[config.mk]
export PLATFORM = asap7
export DESIGN_NAME = mult_reg_sequencer_flat
export DESIGN_NICKNAME = d
export VERILOG_FILES = /design/src/rtl/mult_reg_sequencer_if.sv /design/src/rtl/mult_reg_sequencer.sv /design/src/flat_wrapper.sv
export SDC_FILE = /design/constraint.sdc
export NUM_CORES = 1
export LEC_CHECK = 0
export ABC_AREA = 1
export BUFFER_PORTS_ARGS = -buffer_cell BUFx4_ASAP7_75t_R
export CAP_MARGIN = 5
export CORE_ASPECT_RATIO = 0.9
export CORE_UTILIZATION = 55
export CORNER = TC
export DETAILED_ROUTE_END_ITERATION = 8
export MAX_ROUTING_LAYER = M5
export PLACE_DENSITY = 0.74
export SYNTH_ARGS = -nofsm -noshare
export SYNTH_HDL_FRONTEND = slang
export SYNTH_SLANG_ARGS = --single-unit
export TNS_END_PERCENT = 20
[constraint.sdc]
# times in ps, capacitances in fF
create_clock -name clk_i -period 750 [get_ports clk_i]
set_input_delay 150 -clock clk_i [delete_from_list [all_inputs] [get_ports clk_i]]
set_output_delay 150 -clock clk_i [all_outputs]
set_load 2 [all_outputs]
[src/rtl/mult_reg_sequencer_if.sv]
// rtl/mult_reg_sequencer_if.sv - decode-side and micro-op-side signal bundle for the multi-register sequencer
interface mult_reg_sequencer_if #(
    parameter int ADDR_WIDTH = 4,
    parameter int LIST_WIDTH = 8
);
    logic                  start_i;
    logic [1:0]            op_i;
    logic [LIST_WIDTH-1:0] reg_list_i;
    logic                  extra_reg_i;
    logic [ADDR_WIDTH-1:0] base_reg_i;
    logic                  uop_ready_i;
    logic                  busy_o;
    logic                  uop_valid_o;
    logic [ADDR_WIDTH-1:0] uop_reg_o;
    logic [ADDR_WIDTH-1:0] uop_base_o;
    logic [7:0]            uop_offset_o;
    logic                  uop_load_o;
    logic                  uop_wb_o;
    logic                  uop_last_o;
    logic                  done_o;

    modport slave (
        input  start_i, op_i, reg_list_i, extra_reg_i, base_reg_i, uop_ready_i,
        output busy_o, uop_valid_o, uop_reg_o, uop_base_o, uop_offset_o,
               uop_load_o, uop_wb_o, uop_last_o, done_o
    );

    modport master (
        output start_i, op_i, reg_list_i, extra_reg_i, base_reg_i, uop_ready_i,
        input  busy_o, uop_valid_o, uop_reg_o, uop_base_o, uop_offset_o,
               uop_load_o, uop_wb_o, uop_last_o, done_o
    );
endinterface

[src/rtl/mult_reg_sequencer.sv]
// rtl/mult_reg_sequencer.sv - splits PUSH/POP/STM/LDM into single-register micro-ops plus base writeback
module mult_reg_sequencer #(
    parameter int ADDR_WIDTH = 4,
    parameter int LIST_WIDTH = 8,
    parameter int WORD_BYTES = 4
) (
    input  logic                 clk_i,
    input  logic                 rst_n_i,
    mult_reg_sequencer_if.slave  bus
);
    localparam int MW = LIST_WIDTH + 1;
    localparam int CW = $clog2(MW + 1);
    localparam logic [1:0] OP_PUSH = 2'b00;
    localparam logic [1:0] OP_POP  = 2'b01;
    localparam logic [1:0] OP_LDM  = 2'b11;
    localparam logic [ADDR_WIDTH-1:0] REG_SP = ADDR_WIDTH'(13);
    localparam logic [ADDR_WIDTH-1:0] REG_LR = ADDR_WIDTH'(14);
    localparam logic [ADDR_WIDTH-1:0] REG_PC = ADDR_WIDTH'(15);
    localparam logic [7:0] STEP = 8'(WORD_BYTES);

    typedef enum logic [1:0] {S_IDLE, S_MEM, S_WB} state_t;

    function automatic logic [CW-1:0] f_popcount(input logic [MW-1:0] m);
        f_popcount = '0;
        for (int i = 0; i < MW; i++) f_popcount = f_popcount + CW'(m[i]);
    endfunction

    function automatic logic [ADDR_WIDTH-1:0] f_lowest(input logic [MW-1:0] m);
        f_lowest = '0;
        for (int i = MW - 1; i >= 0; i--) if (m[i]) f_lowest = ADDR_WIDTH'(i);
    endfunction

    state_t                r_state, nxt_state;
    logic [1:0]            r_op, nxt_op;
    logic [ADDR_WIDTH-1:0] r_base, nxt_base;
    logic [MW-1:0]         r_mask, nxt_mask;
    logic [CW-1:0]         r_n, nxt_n;
    logic                  r_wb_en, nxt_wb_en;
    logic [7:0]            r_offset, nxt_offset;

    logic                  r_uop_valid, nxt_uop_valid;
    logic [ADDR_WIDTH-1:0] r_uop_reg, nxt_uop_reg;
    logic [ADDR_WIDTH-1:0] r_uop_base, nxt_uop_base;
    logic [7:0]            r_uop_offset, nxt_uop_offset;
    logic                  r_uop_load, nxt_uop_load;
    logic                  r_uop_wb, nxt_uop_wb;
    logic                  r_uop_last, nxt_uop_last;
    logic                  r_done, nxt_done;

    logic                  w_hs;
    logic [MW-1:0]         w_start_mask;
    logic [CW-1:0]         w_start_n;
    logic [7:0]            w_start_span;
    logic [LIST_WIDTH-1:0] w_list_shift;
    logic                  w_base_in_list;
    logic [MW-1:0]         w_mask_rest;
    logic [ADDR_WIDTH-1:0] w_low_idx;
    logic [7:0]            w_wb_span;

    assign w_hs           = r_uop_valid & bus.uop_ready_i;
    assign w_start_mask   = {bus.extra_reg_i & ~bus.op_i[1], bus.reg_list_i};
    assign w_start_n      = f_popcount(w_start_mask);
    assign w_start_span   = 8'(WORD_BYTES * int'(w_start_n));
    assign w_list_shift   = bus.reg_list_i >> bus.base_reg_i;
    assign w_base_in_list = w_list_shift[0];
    assign w_mask_rest    = r_mask & (r_mask - MW'(1));

    // Next-state: launch, per-uop mask/offset update, completion
    always_comb begin
        nxt_state  = r_state;
        nxt_op     = r_op;
        nxt_base   = r_base;
        nxt_mask   = r_mask;
        nxt_n      = r_n;
        nxt_wb_en  = r_wb_en;
        nxt_offset = r_offset;
        nxt_done   = 1'b0;
        case (r_state)
            S_IDLE: if (bus.start_i) begin
                nxt_op     = bus.op_i;
                nxt_mask   = w_start_mask;
                nxt_base   = bus.op_i[1] ? bus.base_reg_i : REG_SP;
                nxt_n      = w_start_n;
                nxt_offset = (bus.op_i == OP_PUSH) ? -w_start_span : 8'd0;
                // LDM that reloads its own base must not have the loaded value overwritten
                nxt_wb_en  = (bus.op_i != OP_LDM) || !w_base_in_list;
                if (w_start_n == '0) nxt_done = 1'b1;
                else                 nxt_state = S_MEM;
            end
            S_MEM: if (w_hs) begin
                nxt_mask   = w_mask_rest;
                nxt_offset = r_offset + STEP;
                if (w_mask_rest == '0) begin
                    if (r_wb_en) nxt_state = S_WB;
                    else begin
                        nxt_state = S_IDLE;
                        nxt_done  = 1'b1;
                    end
                end
            end
            S_WB: if (w_hs) begin
                nxt_state = S_IDLE;
                nxt_done  = 1'b1;
            end
            default: nxt_state = S_IDLE;
        endcase
    end

    assign w_low_idx = f_lowest(nxt_mask);
    assign w_wb_span = 8'(WORD_BYTES * int'(nxt_n));

    // Micro-op fields for the coming cycle, derived from the next state so outputs can be registered
    always_comb begin
        nxt_uop_valid  = 1'b0;
        nxt_uop_reg    = '0;
        nxt_uop_base   = '0;
        nxt_uop_offset = '0;
        nxt_uop_load   = 1'b0;
        nxt_uop_wb     = 1'b0;
        nxt_uop_last   = 1'b0;
        if (nxt_state == S_MEM) begin
            nxt_uop_valid  = 1'b1;
            nxt_uop_reg    = (w_low_idx == ADDR_WIDTH'(LIST_WIDTH))
                           ? ((nxt_op == OP_POP) ? REG_PC : REG_LR) : w_low_idx;
            nxt_uop_base   = nxt_base;
            nxt_uop_offset = nxt_offset;
            nxt_uop_load   = nxt_op[0];
            nxt_uop_last   = !nxt_wb_en && ((nxt_mask & (nxt_mask - MW'(1))) == '0);
        end else if (nxt_state == S_WB) begin
            nxt_uop_valid  = 1'b1;
            nxt_uop_reg    = nxt_base;
            nxt_uop_base   = nxt_base;
            nxt_uop_offset = (nxt_op == OP_PUSH) ? -w_wb_span : w_wb_span;
            nxt_uop_wb     = 1'b1;
            nxt_uop_last   = 1'b1;
        end
    end

    // Control state register
    always_ff @(posedge clk_i or negedge rst_n_i) begin
        if (!rst_n_i) begin
            r_state  <= S_IDLE;
            r_op     <= '0;
            r_base   <= '0;
            r_mask   <= '0;
            r_n      <= '0;
            r_wb_en  <= 1'b0;
            r_offset <= '0;
        end else begin
            r_state  <= nxt_state;
            r_op     <= nxt_op;
            r_base   <= nxt_base;
            r_mask   <= nxt_mask;
            r_n      <= nxt_n;
            r_wb_en  <= nxt_wb_en;
            r_offset <= nxt_offset;
        end
    end

    // Registered micro-op and done outputs
    always_ff @(posedge clk_i or negedge rst_n_i) begin
        if (!rst_n_i) begin
            r_uop_valid  <= 1'b0;
            r_uop_reg    <= '0;
            r_uop_base   <= '0;
            r_uop_offset <= '0;
            r_uop_load   <= 1'b0;
            r_uop_wb     <= 1'b0;
            r_uop_last   <= 1'b0;
            r_done       <= 1'b0;
        end else begin
            r_uop_valid  <= nxt_uop_valid;
            r_uop_reg    <= nxt_uop_reg;
            r_uop_base   <= nxt_uop_base;
            r_uop_offset <= nxt_uop_offset;
            r_uop_load   <= nxt_uop_load;
            r_uop_wb     <= nxt_uop_wb;
            r_uop_last   <= nxt_uop_last;
            r_done       <= nxt_done;
        end
    end

    assign bus.busy_o       = (r_state != S_IDLE);
    assign bus.uop_valid_o  = r_uop_valid;
    assign bus.uop_reg_o    = r_uop_reg;
    assign bus.uop_base_o   = r_uop_base;
    assign bus.uop_offset_o = r_uop_offset;
    assign bus.uop_load_o   = r_uop_load;
    assign bus.uop_wb_o     = r_uop_wb;
    assign bus.uop_last_o   = r_uop_last;
    assign bus.done_o       = r_done;
endmodule
[src/flat_wrapper.sv]
// flat-port wrapper written by rule: the top's interface ports become plain ports
module mult_reg_sequencer_flat 
#(
    parameter int ADDR_WIDTH = 4,
    parameter int LIST_WIDTH = 8,
    parameter int WORD_BYTES = 4
)
  (clk_i, rst_n_i, bus_start_i, bus_op_i, bus_reg_list_i, bus_extra_reg_i, bus_base_reg_i, bus_uop_ready_i, bus_busy_o, bus_uop_valid_o, bus_uop_reg_o, bus_uop_base_o, bus_uop_offset_o, bus_uop_load_o, bus_uop_wb_o, bus_uop_last_o, bus_done_o);
  mult_reg_sequencer_if #(.ADDR_WIDTH(ADDR_WIDTH), .LIST_WIDTH(LIST_WIDTH)) bus_i ();
  input  logic clk_i;
  input  logic rst_n_i;
  input wire logic [$bits(bus_i.start_i)-1:0] bus_start_i;
  input wire logic [$bits(bus_i.op_i)-1:0] bus_op_i;
  input wire logic [$bits(bus_i.reg_list_i)-1:0] bus_reg_list_i;
  input wire logic [$bits(bus_i.extra_reg_i)-1:0] bus_extra_reg_i;
  input wire logic [$bits(bus_i.base_reg_i)-1:0] bus_base_reg_i;
  input wire logic [$bits(bus_i.uop_ready_i)-1:0] bus_uop_ready_i;
  output wire logic [$bits(bus_i.busy_o)-1:0] bus_busy_o;
  output wire logic [$bits(bus_i.uop_valid_o)-1:0] bus_uop_valid_o;
  output wire logic [$bits(bus_i.uop_reg_o)-1:0] bus_uop_reg_o;
  output wire logic [$bits(bus_i.uop_base_o)-1:0] bus_uop_base_o;
  output wire logic [$bits(bus_i.uop_offset_o)-1:0] bus_uop_offset_o;
  output wire logic [$bits(bus_i.uop_load_o)-1:0] bus_uop_load_o;
  output wire logic [$bits(bus_i.uop_wb_o)-1:0] bus_uop_wb_o;
  output wire logic [$bits(bus_i.uop_last_o)-1:0] bus_uop_last_o;
  output wire logic [$bits(bus_i.done_o)-1:0] bus_done_o;
  assign bus_i.start_i = bus_start_i;
  assign bus_i.op_i = bus_op_i;
  assign bus_i.reg_list_i = bus_reg_list_i;
  assign bus_i.extra_reg_i = bus_extra_reg_i;
  assign bus_i.base_reg_i = bus_base_reg_i;
  assign bus_i.uop_ready_i = bus_uop_ready_i;
  assign bus_busy_o = bus_i.busy_o;
  assign bus_uop_valid_o = bus_i.uop_valid_o;
  assign bus_uop_reg_o = bus_i.uop_reg_o;
  assign bus_uop_base_o = bus_i.uop_base_o;
  assign bus_uop_offset_o = bus_i.uop_offset_o;
  assign bus_uop_load_o = bus_i.uop_load_o;
  assign bus_uop_wb_o = bus_i.uop_wb_o;
  assign bus_uop_last_o = bus_i.uop_last_o;
  assign bus_done_o = bus_i.done_o;
  mult_reg_sequencer #(.ADDR_WIDTH(ADDR_WIDTH), .LIST_WIDTH(LIST_WIDTH), .WORD_BYTES(WORD_BYTES)) u_core (.clk_i(clk_i), .rst_n_i(rst_n_i), .bus(bus_i));
endmodule
==> results_dict.tcl, run 1 <==
set metrics [dict create \
    outcome "complete, no violations" \
    critical_path_required_ps 795 \
    max_freq_ghz 1.517 \
    fin_skew_ps 7.383 \
    yosysSeqAreaShare_pct 38.28 \
    r2r.worst_path.cells 10 \
    ys_ff_latch 50 \
    rsz0062_at_grt "no" \
    synth.distinct_cells 37 \
    hold_end "u_core.r_offset[0]" \
    antenna_left 0 \
    finalNetCount 488 \
    dp_cells 524 \
    wl_um 929 \
    fin_util_pct 65.04 \
    holdBufCountCts 0 \
    antenna_cells 0 \
    place_ws_ps 31.25 \
    postCtsSetupBuffers 0 \
    r2r-start "u_core.r_state[1]" \
    cts_root_buffer "BUFx2" \
    relSlewSlack_pct 59.45 \
    worstMarginPinSlew_ps 129.8 \
    dieHeight_um 11.00 \
    min_period_ps 659.0 \
    grt-ovfl-total 0 \
    cts_buffer_depth 2 \
    hold-worst-slack_ps 55.34 \
    pin_count 41 \
    start_kind "input pin" \
    rows 33 \
    p_leak_nw 38.25 \
    grt_pass1_wl_um 1528 \
    regToRegSetupSlack_ps 313 \
    place.gp.congestion 0.6292 \
    cts_tree "done" \
    wl_per_cell_um 1.746 \
    drt-initial-drc-count 65 \
    setup_viol_count_final 0 \
    clock_latency_ps 60 \
    cp-end-kind "register" \
    dieArea_um2 132.0 \
    min-delay-start "u_core.r_offset[0]" \
    arrival_ps 704 \
    grt_pass1_vias 3146 \
    hold_class "register to register" \
    stdcell_count 532 \
    place_hpwl_um 756.1 \
    slew_viol_final 0 \
    fin_crit_sh_pct 87.87 \
    port_buffers 40 \
    cts_sinks 50 \
    drt-pass1-iter-count 4 \
    vias 3311 \
    cts_resized 0 \
    die_x_um 12.00 \
    syn_avg_cell_area_um2 0.1310 \
    grt_max_degree 51 \
    synth.cell_area_um2 49.51 \
    post_drt_via_cell_ratio 6.224 \
    cts_made_buffers 5 \
    grt_usage_pct 11.70 \
    synthCells 378 \
    initial_core_util_pct 55.93 \
    maxCapViolCount 0 \
    drive_gt1_share_pct 22.32 \
    area_delta_synth_final_pct 16.28 \
    clk_pin_slew_ps 49 \
    drc 0 \
    vdd_ir_drop_max_uv 2207 \
    min_path_cells 1 \
    cts_max_level 2 \
    core_area_um2 88.53 \
    fin_tns_setup_ps 0 \
    worstPathMaxFanout 11 \
    setup_slack_ps 90.96 \
    p_per_area_nw_per_um2 8058 \
    reg2reg_to "u_core.bus.uop_reg_o[0]" \
    hold_violations 0 \
    critPathKind "input pin to register" \
    ys_warn_count 1 \
]
synthesized netlist by cell type, drive strengths merged:
master     instances  area (um^2)
AND2              13        1.196
AND3               6       0.5249
AND4               3       0.3062
AO21              15        1.312
AO22               4       0.5540
AO221              3       0.4374
AOI21             24        2.799
AOI211             1       0.1750
AOI22              2       0.2916
BUF               11        1.196
DFFASRHQN         50        18.95
FA                 4       0.8165
INV               85        3.922
NAND2             50        4.841
NAND3              6        1.225
NOR2              46        4.316
NOR3               3       0.6124
OA21               8       0.8165
OAI21             29        3.383
OAI22              2       0.2916
OR2                1      0.08748
OR3                4       0.3499
OR4                1       0.1021
TIEHI              1      0.04374
XNOR2              1       0.1604
XOR2               5       0.8019
metal layers:
layer  vias to the layer above  routed length, um  global-route usage [%]
M1                        1279                  -                       -
M2                        1847                372                   21.67
M3                         160                463                   18.51
M4                          25                 70                   1.336
M5                           0                 22                   2.188
M6                           0                  0                       -
M7                           -                  0                       -
where the power goes:
| part | switching, mW | leakage (nW) | total [mW] | internal (mW) |
|---|---|---|---|---|
| clock network | 0.0268 | 0.799 | 0.0397 | 0.0129 |
| logic | 0.180 | 29.1 | 0.289 | 0.109 |
| registers | 0.0220 | 8.35 | 0.135 | 0.113 |
metrics by stage:
stage          instance area, um^2  power (mW)
3_5_place_dp                 56.64      0.4273
6_report                     57.58      0.4639
4_1_cts                      57.58      0.4649
5_1_grt                      57.58      0.4832
3_3_place_gp                 56.64      0.4247
2_1_floorplan                51.66      0.3848
placed cells by master (no fill, tap or decap), types with 5 or more instances in the layout:
cell,n
AND2x2,12
AND3x1,6
AO21x1,15
AOI21x1,24
BUFx2,5
BUFx4,40
DFFASRHQNx1,50
INVx1,77
NAND2x1,42
NAND2x2,8
NOR2x1,41
NOR2x2,5
OA21x2,8
OAI21x1,29
TIEHIx1,50
XOR2x2,5
worst max-delay path, cell delays in order:
cell     delay, ps
BUFx4           27
FAx1            57
XNOR2x2         46
FAx1            56
FAx1            79
NAND2x1         32
FAx1            63
NOR2x1          29
AOI21x1         23
NOR2x1          30
INVx2           42
NOR2x2          34
INVx3           13
AND2x4          19
sequential cells by signal, indices dropped and copies added (netlist names):
signal,count
u_core.bus.uop_load_o,1
u_core.r_base,4
u_core.r_offset,8
u_core.r_mask,9
u_core.bus.uop_reg_o,4
u_core.bus.uop_valid_o,1
u_core.bus.uop_base_o,4
u_core.r_op,2
u_core.r_wb_en,1
u_core.r_state,2
u_core.r_n,4
u_core.bus.uop_last_o,1
u_core.bus.done_o,1
u_core.bus.uop_offset_o,8
how the worst max path moves through the flow:
| stage | from | endpoint | slack, ps |
|---|---|---|---|
| finish | bus_reg_list_i[0] | u_core.bus.uop_base_o[1] | 91 |
| floorplan | bus_reg_list_i[0] | u_core.bus.uop_reg_o[2] | 91 |
| global placement | bus_reg_list_i[0] | u_core.bus.uop_base_o[1] | 49 |
| detailed placement | bus_reg_list_i[0] | u_core.bus.uop_base_o[1] | 31 |
| global route | bus_reg_list_i[0] | u_core.bus.uop_base_o[1] | 69 |
| CTS | bus_reg_list_i[0] | u_core.bus.uop_base_o[1] | 93 |
kinds of logic after synthesis:
kind of cell    after synthesis  share of synthesized area, %
other cells                   1                       0.08834
fa+ha+maj                     4                         1.649
buf+inv                      96                         10.34
xor+xnor                      6                         1.943
compound gates               88                         20.32
simple gates                133                         27.39
flops                        50                         38.28
layout make-up:
type	instances	area (um^2)
timing repair buffer	42	4.257
multi-input combinational	231	25.40
clock buffer	6	0.5395
fill	494	30.95
clock inverter	2	0.3937
tap	66	1.925
tie	50	2.187
sequential	50	18.95
inverter	85	3.922
Power figures use the tool's default switching activity.
==> run 2, diff against run 1 <==
--- a/config.mk
+++ b/config.mk
@@ -6,6 +6,7 @@
 export NUM_CORES = 1
 export LEC_CHECK = 0
 export ABC_AREA = 1
+export ABC_CLOCK_PERIOD_IN_PS = 750
 export BUFFER_PORTS_ARGS = -buffer_cell BUFx4_ASAP7_75t_R
 export CAP_MARGIN = 5
 export CORE_ASPECT_RATIO = 0.9
@@ -13,7 +14,7 @@
 export CORNER = TC
 export DETAILED_ROUTE_END_ITERATION = 8
 export MAX_ROUTING_LAYER = M5
-export PLACE_DENSITY = 0.74
+export PLACE_DENSITY = 0.77
 export SYNTH_ARGS = -nofsm -noshare
 export SYNTH_HDL_FRONTEND = slang
 export SYNTH_SLANG_ARGS = --single-unit
==> run 2 against run 1 <==
  * Clock power fell by 17%
  * Critical path depth is 1 higher
  * Largest power group unchanged
  * Highest routed layer unchanged
  * Via count up 0.39%
  * First-iteration DRC count is 3.1% higher
  * Combinational power about the same
  * Sequential share of layout area grew 0.29 points
  * Total power fell by 1.6%
  * Largest cell class unchanged
  * Sequential power is essentially flat
  * Maximum frequency decreased by 1.6%
  * Global-route usage hardly changed
  * Die area stayed put
==> results_dict.tcl, run 2 (same netlist as run 1, synthesis figures left out) <==
set metrics [dict create \
    outcome "complete, no violations" \
    cts_root_buffer "BUFx2" \
    wl_per_cell_um 1.743 \
    min_period_ps 670.0 \
    critical-path-max-stage-delay_ps 79 \
    largest_reg_flops 9 \
    post_drt_via_cell_ratio 6.272 \
    cpMaxStageDelayCell "FAx1" \
    p_leak_nw 37.84 \
    start_kind "input pin" \
    critPathKind "input pin to register" \
    cts_resized 0 \
    cp-end-kind "register" \
    power_frac_seq_pct 29.6 \
    cp_cell_sequence "BUFx4 > FAx1 > XNOR2x2 > FAx1 > FAx1 > NAND2x1 > FAx1 > BUFx3 > NOR2x1 > AOI21x1 > NOR2x1 > INVx2 > NOR2x2 > INVx3 > AND2x4" \
    arrival_ps 710 \
    layout_commonest_cell "INVx1" \
    cts_tree "done" \
    vias 3324 \
    hold-worst-slack_ps 55.13 \
    place_hpwl_um 752.4 \
    fin_skew_ps 6.448 \
    dieHeight_um 11.00 \
    fin_tns_setup_ps 0 \
    switching_power_uw 226.4 \
    rows 33 \
    cts_buffer_depth 2 \
    antenna_left 0 \
    pwr-share-comb_pct 63.2 \
    cts_sinks 50 \
    worstPathMaxFanout 11 \
    place.gp.congestion 0.6006 \
    drc 0 \
    dieArea_um2 132.0 \
    area_delta_synth_final_pct 15.28 \
    hold_violations 0 \
    post-route-cell-area_um2 57.08 \
    cts_made_buffers 5 \
    antenna_cells 0 \
    switching_share_pct 49.61 \
    pin_count 41 \
    hold_class "register to register" \
    clk_pin_slew_ps 42 \
    p_per_area_nw_per_um2 7996 \
    final_cell_mix "77 x INVx1, 50 x DFFASRHQNx1, 50 x TIEHIx1" \
    setup_viol_count_final 0 \
    fin_crit_sh_pct 89.33 \
    cts_max_level 2 \
    die_x_um 12.00 \
    drt-pass1-iter-count 4 \
    max_freq_ghz 1.493 \
    relSlewSlack_pct 59.18 \
    grt_usage_pct 11.74 \
    critical_path_required_ps 790 \
    finalNetCount 487 \
    wl_um 924 \
    maxCapViolCount 0 \
    detailed_place.area_um2 56.56 \
    core_area_um2 88.53 \
    clock_latency_ps 58 \
    drt-initial-drc-count 67 \
    port_buffers 40 \
    internal_power_uw 230.0 \
    nFillCells 523 \
    regMostFlops "u_core.r_mask" \
    drive_gt1_share_pct 21.98 \
    initial_core_util_pct 55.93 \
    rsz0062_at_grt "no" \
    holdBufCountCts 0 \
    grt_pass1_vias 3136 \
    grt_pass1_wl_um 1548 \
    grt-ovfl-total 0 \
    clkPwrFrac_pct 7.2 \
    postCtsSetupBuffers 0 \
    worstMarginPinSlew_ps 130.6 \
    grt_max_degree 51 \
    vdd_ir_drop_max_uv 2070 \
    cp_common_cell "FAx1" \
    slew_viol_final 0 \
]
==> run 2: cell types whose count changed in the layout (fill, tap and decap cells not counted), sizes merged <==
cell	change
BUF	-1
CKINVDC	-1
==> run 2: power by group through the flow <==
stage	clock network [mW]	logic (mW)	registers, mW
3_5_place_dp	0	0.288	0.138
4_1_cts	0.0336	0.289	0.135
3_3_place_gp	0	0.285	0.137
6_report	0.0329	0.288	0.135
2_1_floorplan	0	0.252	0.133
5_1_grt	0.0355	0.303	0.137
==> run 2: final cells by class <==
type / count / area (um^2) / share of cell area [%]
clock buffers: 6 / 0.4374 / 0.7663
clock inverters: 1 / 0.08748 / 0.1533
inverters: 85 / 3.922 / 6.871
multi-input cells: 231 / 25.40 / 44.50
flip-flops and latches: 50 / 18.95 / 33.21
well taps: 66 / 1.925 / 3.372
tie cells: 50 / 2.187 / 3.831
repair buffers: 41 / 4.170 / 7.305
==> run 2: worst paths after layout <==
| check | startpoint | to | slack [ps] | depth (start not counted) |
|---|---|---|---|---|
| max | bus_reg_list_i[0] | u_core.bus.uop_base_o[1] | 80 | 15 |
| min | u_core.r_offset[0] | u_core.r_offset[0] | 55 | 1 |
| max reg2reg | u_core.r_state[1] | u_core.bus.uop_reg_o[3] | 310 | 10 |
| min reg2reg | u_core.r_offset[0] | u_core.r_offset[0] | 55 | 1 |
| max in group asynchronous | rst_n_i | u_core.r_mask[1] | 609 | 1 |
| min in group asynchronous | rst_n_i | u_core.r_offset[6] | 110 | 1 |
==> run 2: critical path: cells and delay by family <==
family                     cells  cell delay, ps
AOI/OAI and AO/OA              1              24
buffers and inverters          4             108
and+or+nand+nor                5             139
xor gates and xnor gates       1              46
adders and majority gates      4             239
==> run 2: routing by layer <==
metal	vias to the layer above	wire, um	track usage (%)	share of wire [%]
M7	-	0	-	0
M6	0	0	-	0
M5	0	13	1.250	1.4
M4	21	92	1.989	10
M3	198	463	18.40	50
M2	1829	355	22.20	38
M1	1276	-	-	-
==> run 2: stage by stage <==
| step | power, mW | setup slack, ps | instances | util (%) |
|---|---|---|---|---|
| 2_1_floorplan | 0.3848 | 91.44 | 427 | - |
| 3_3_place_gp | 0.4229 | 35.76 | 523 | 63.88 |
| 3_5_place_dp | 0.4262 | 27.12 | 523 | 63.88 |
| 4_1_cts | 0.4576 | 85.94 | 530 | 64.48 |
| 5_1_grt | 0.4757 | 57.64 | 530 | 64.48 |
| 6_report | 0.4564 | 80.02 | 530 | 64.48 |
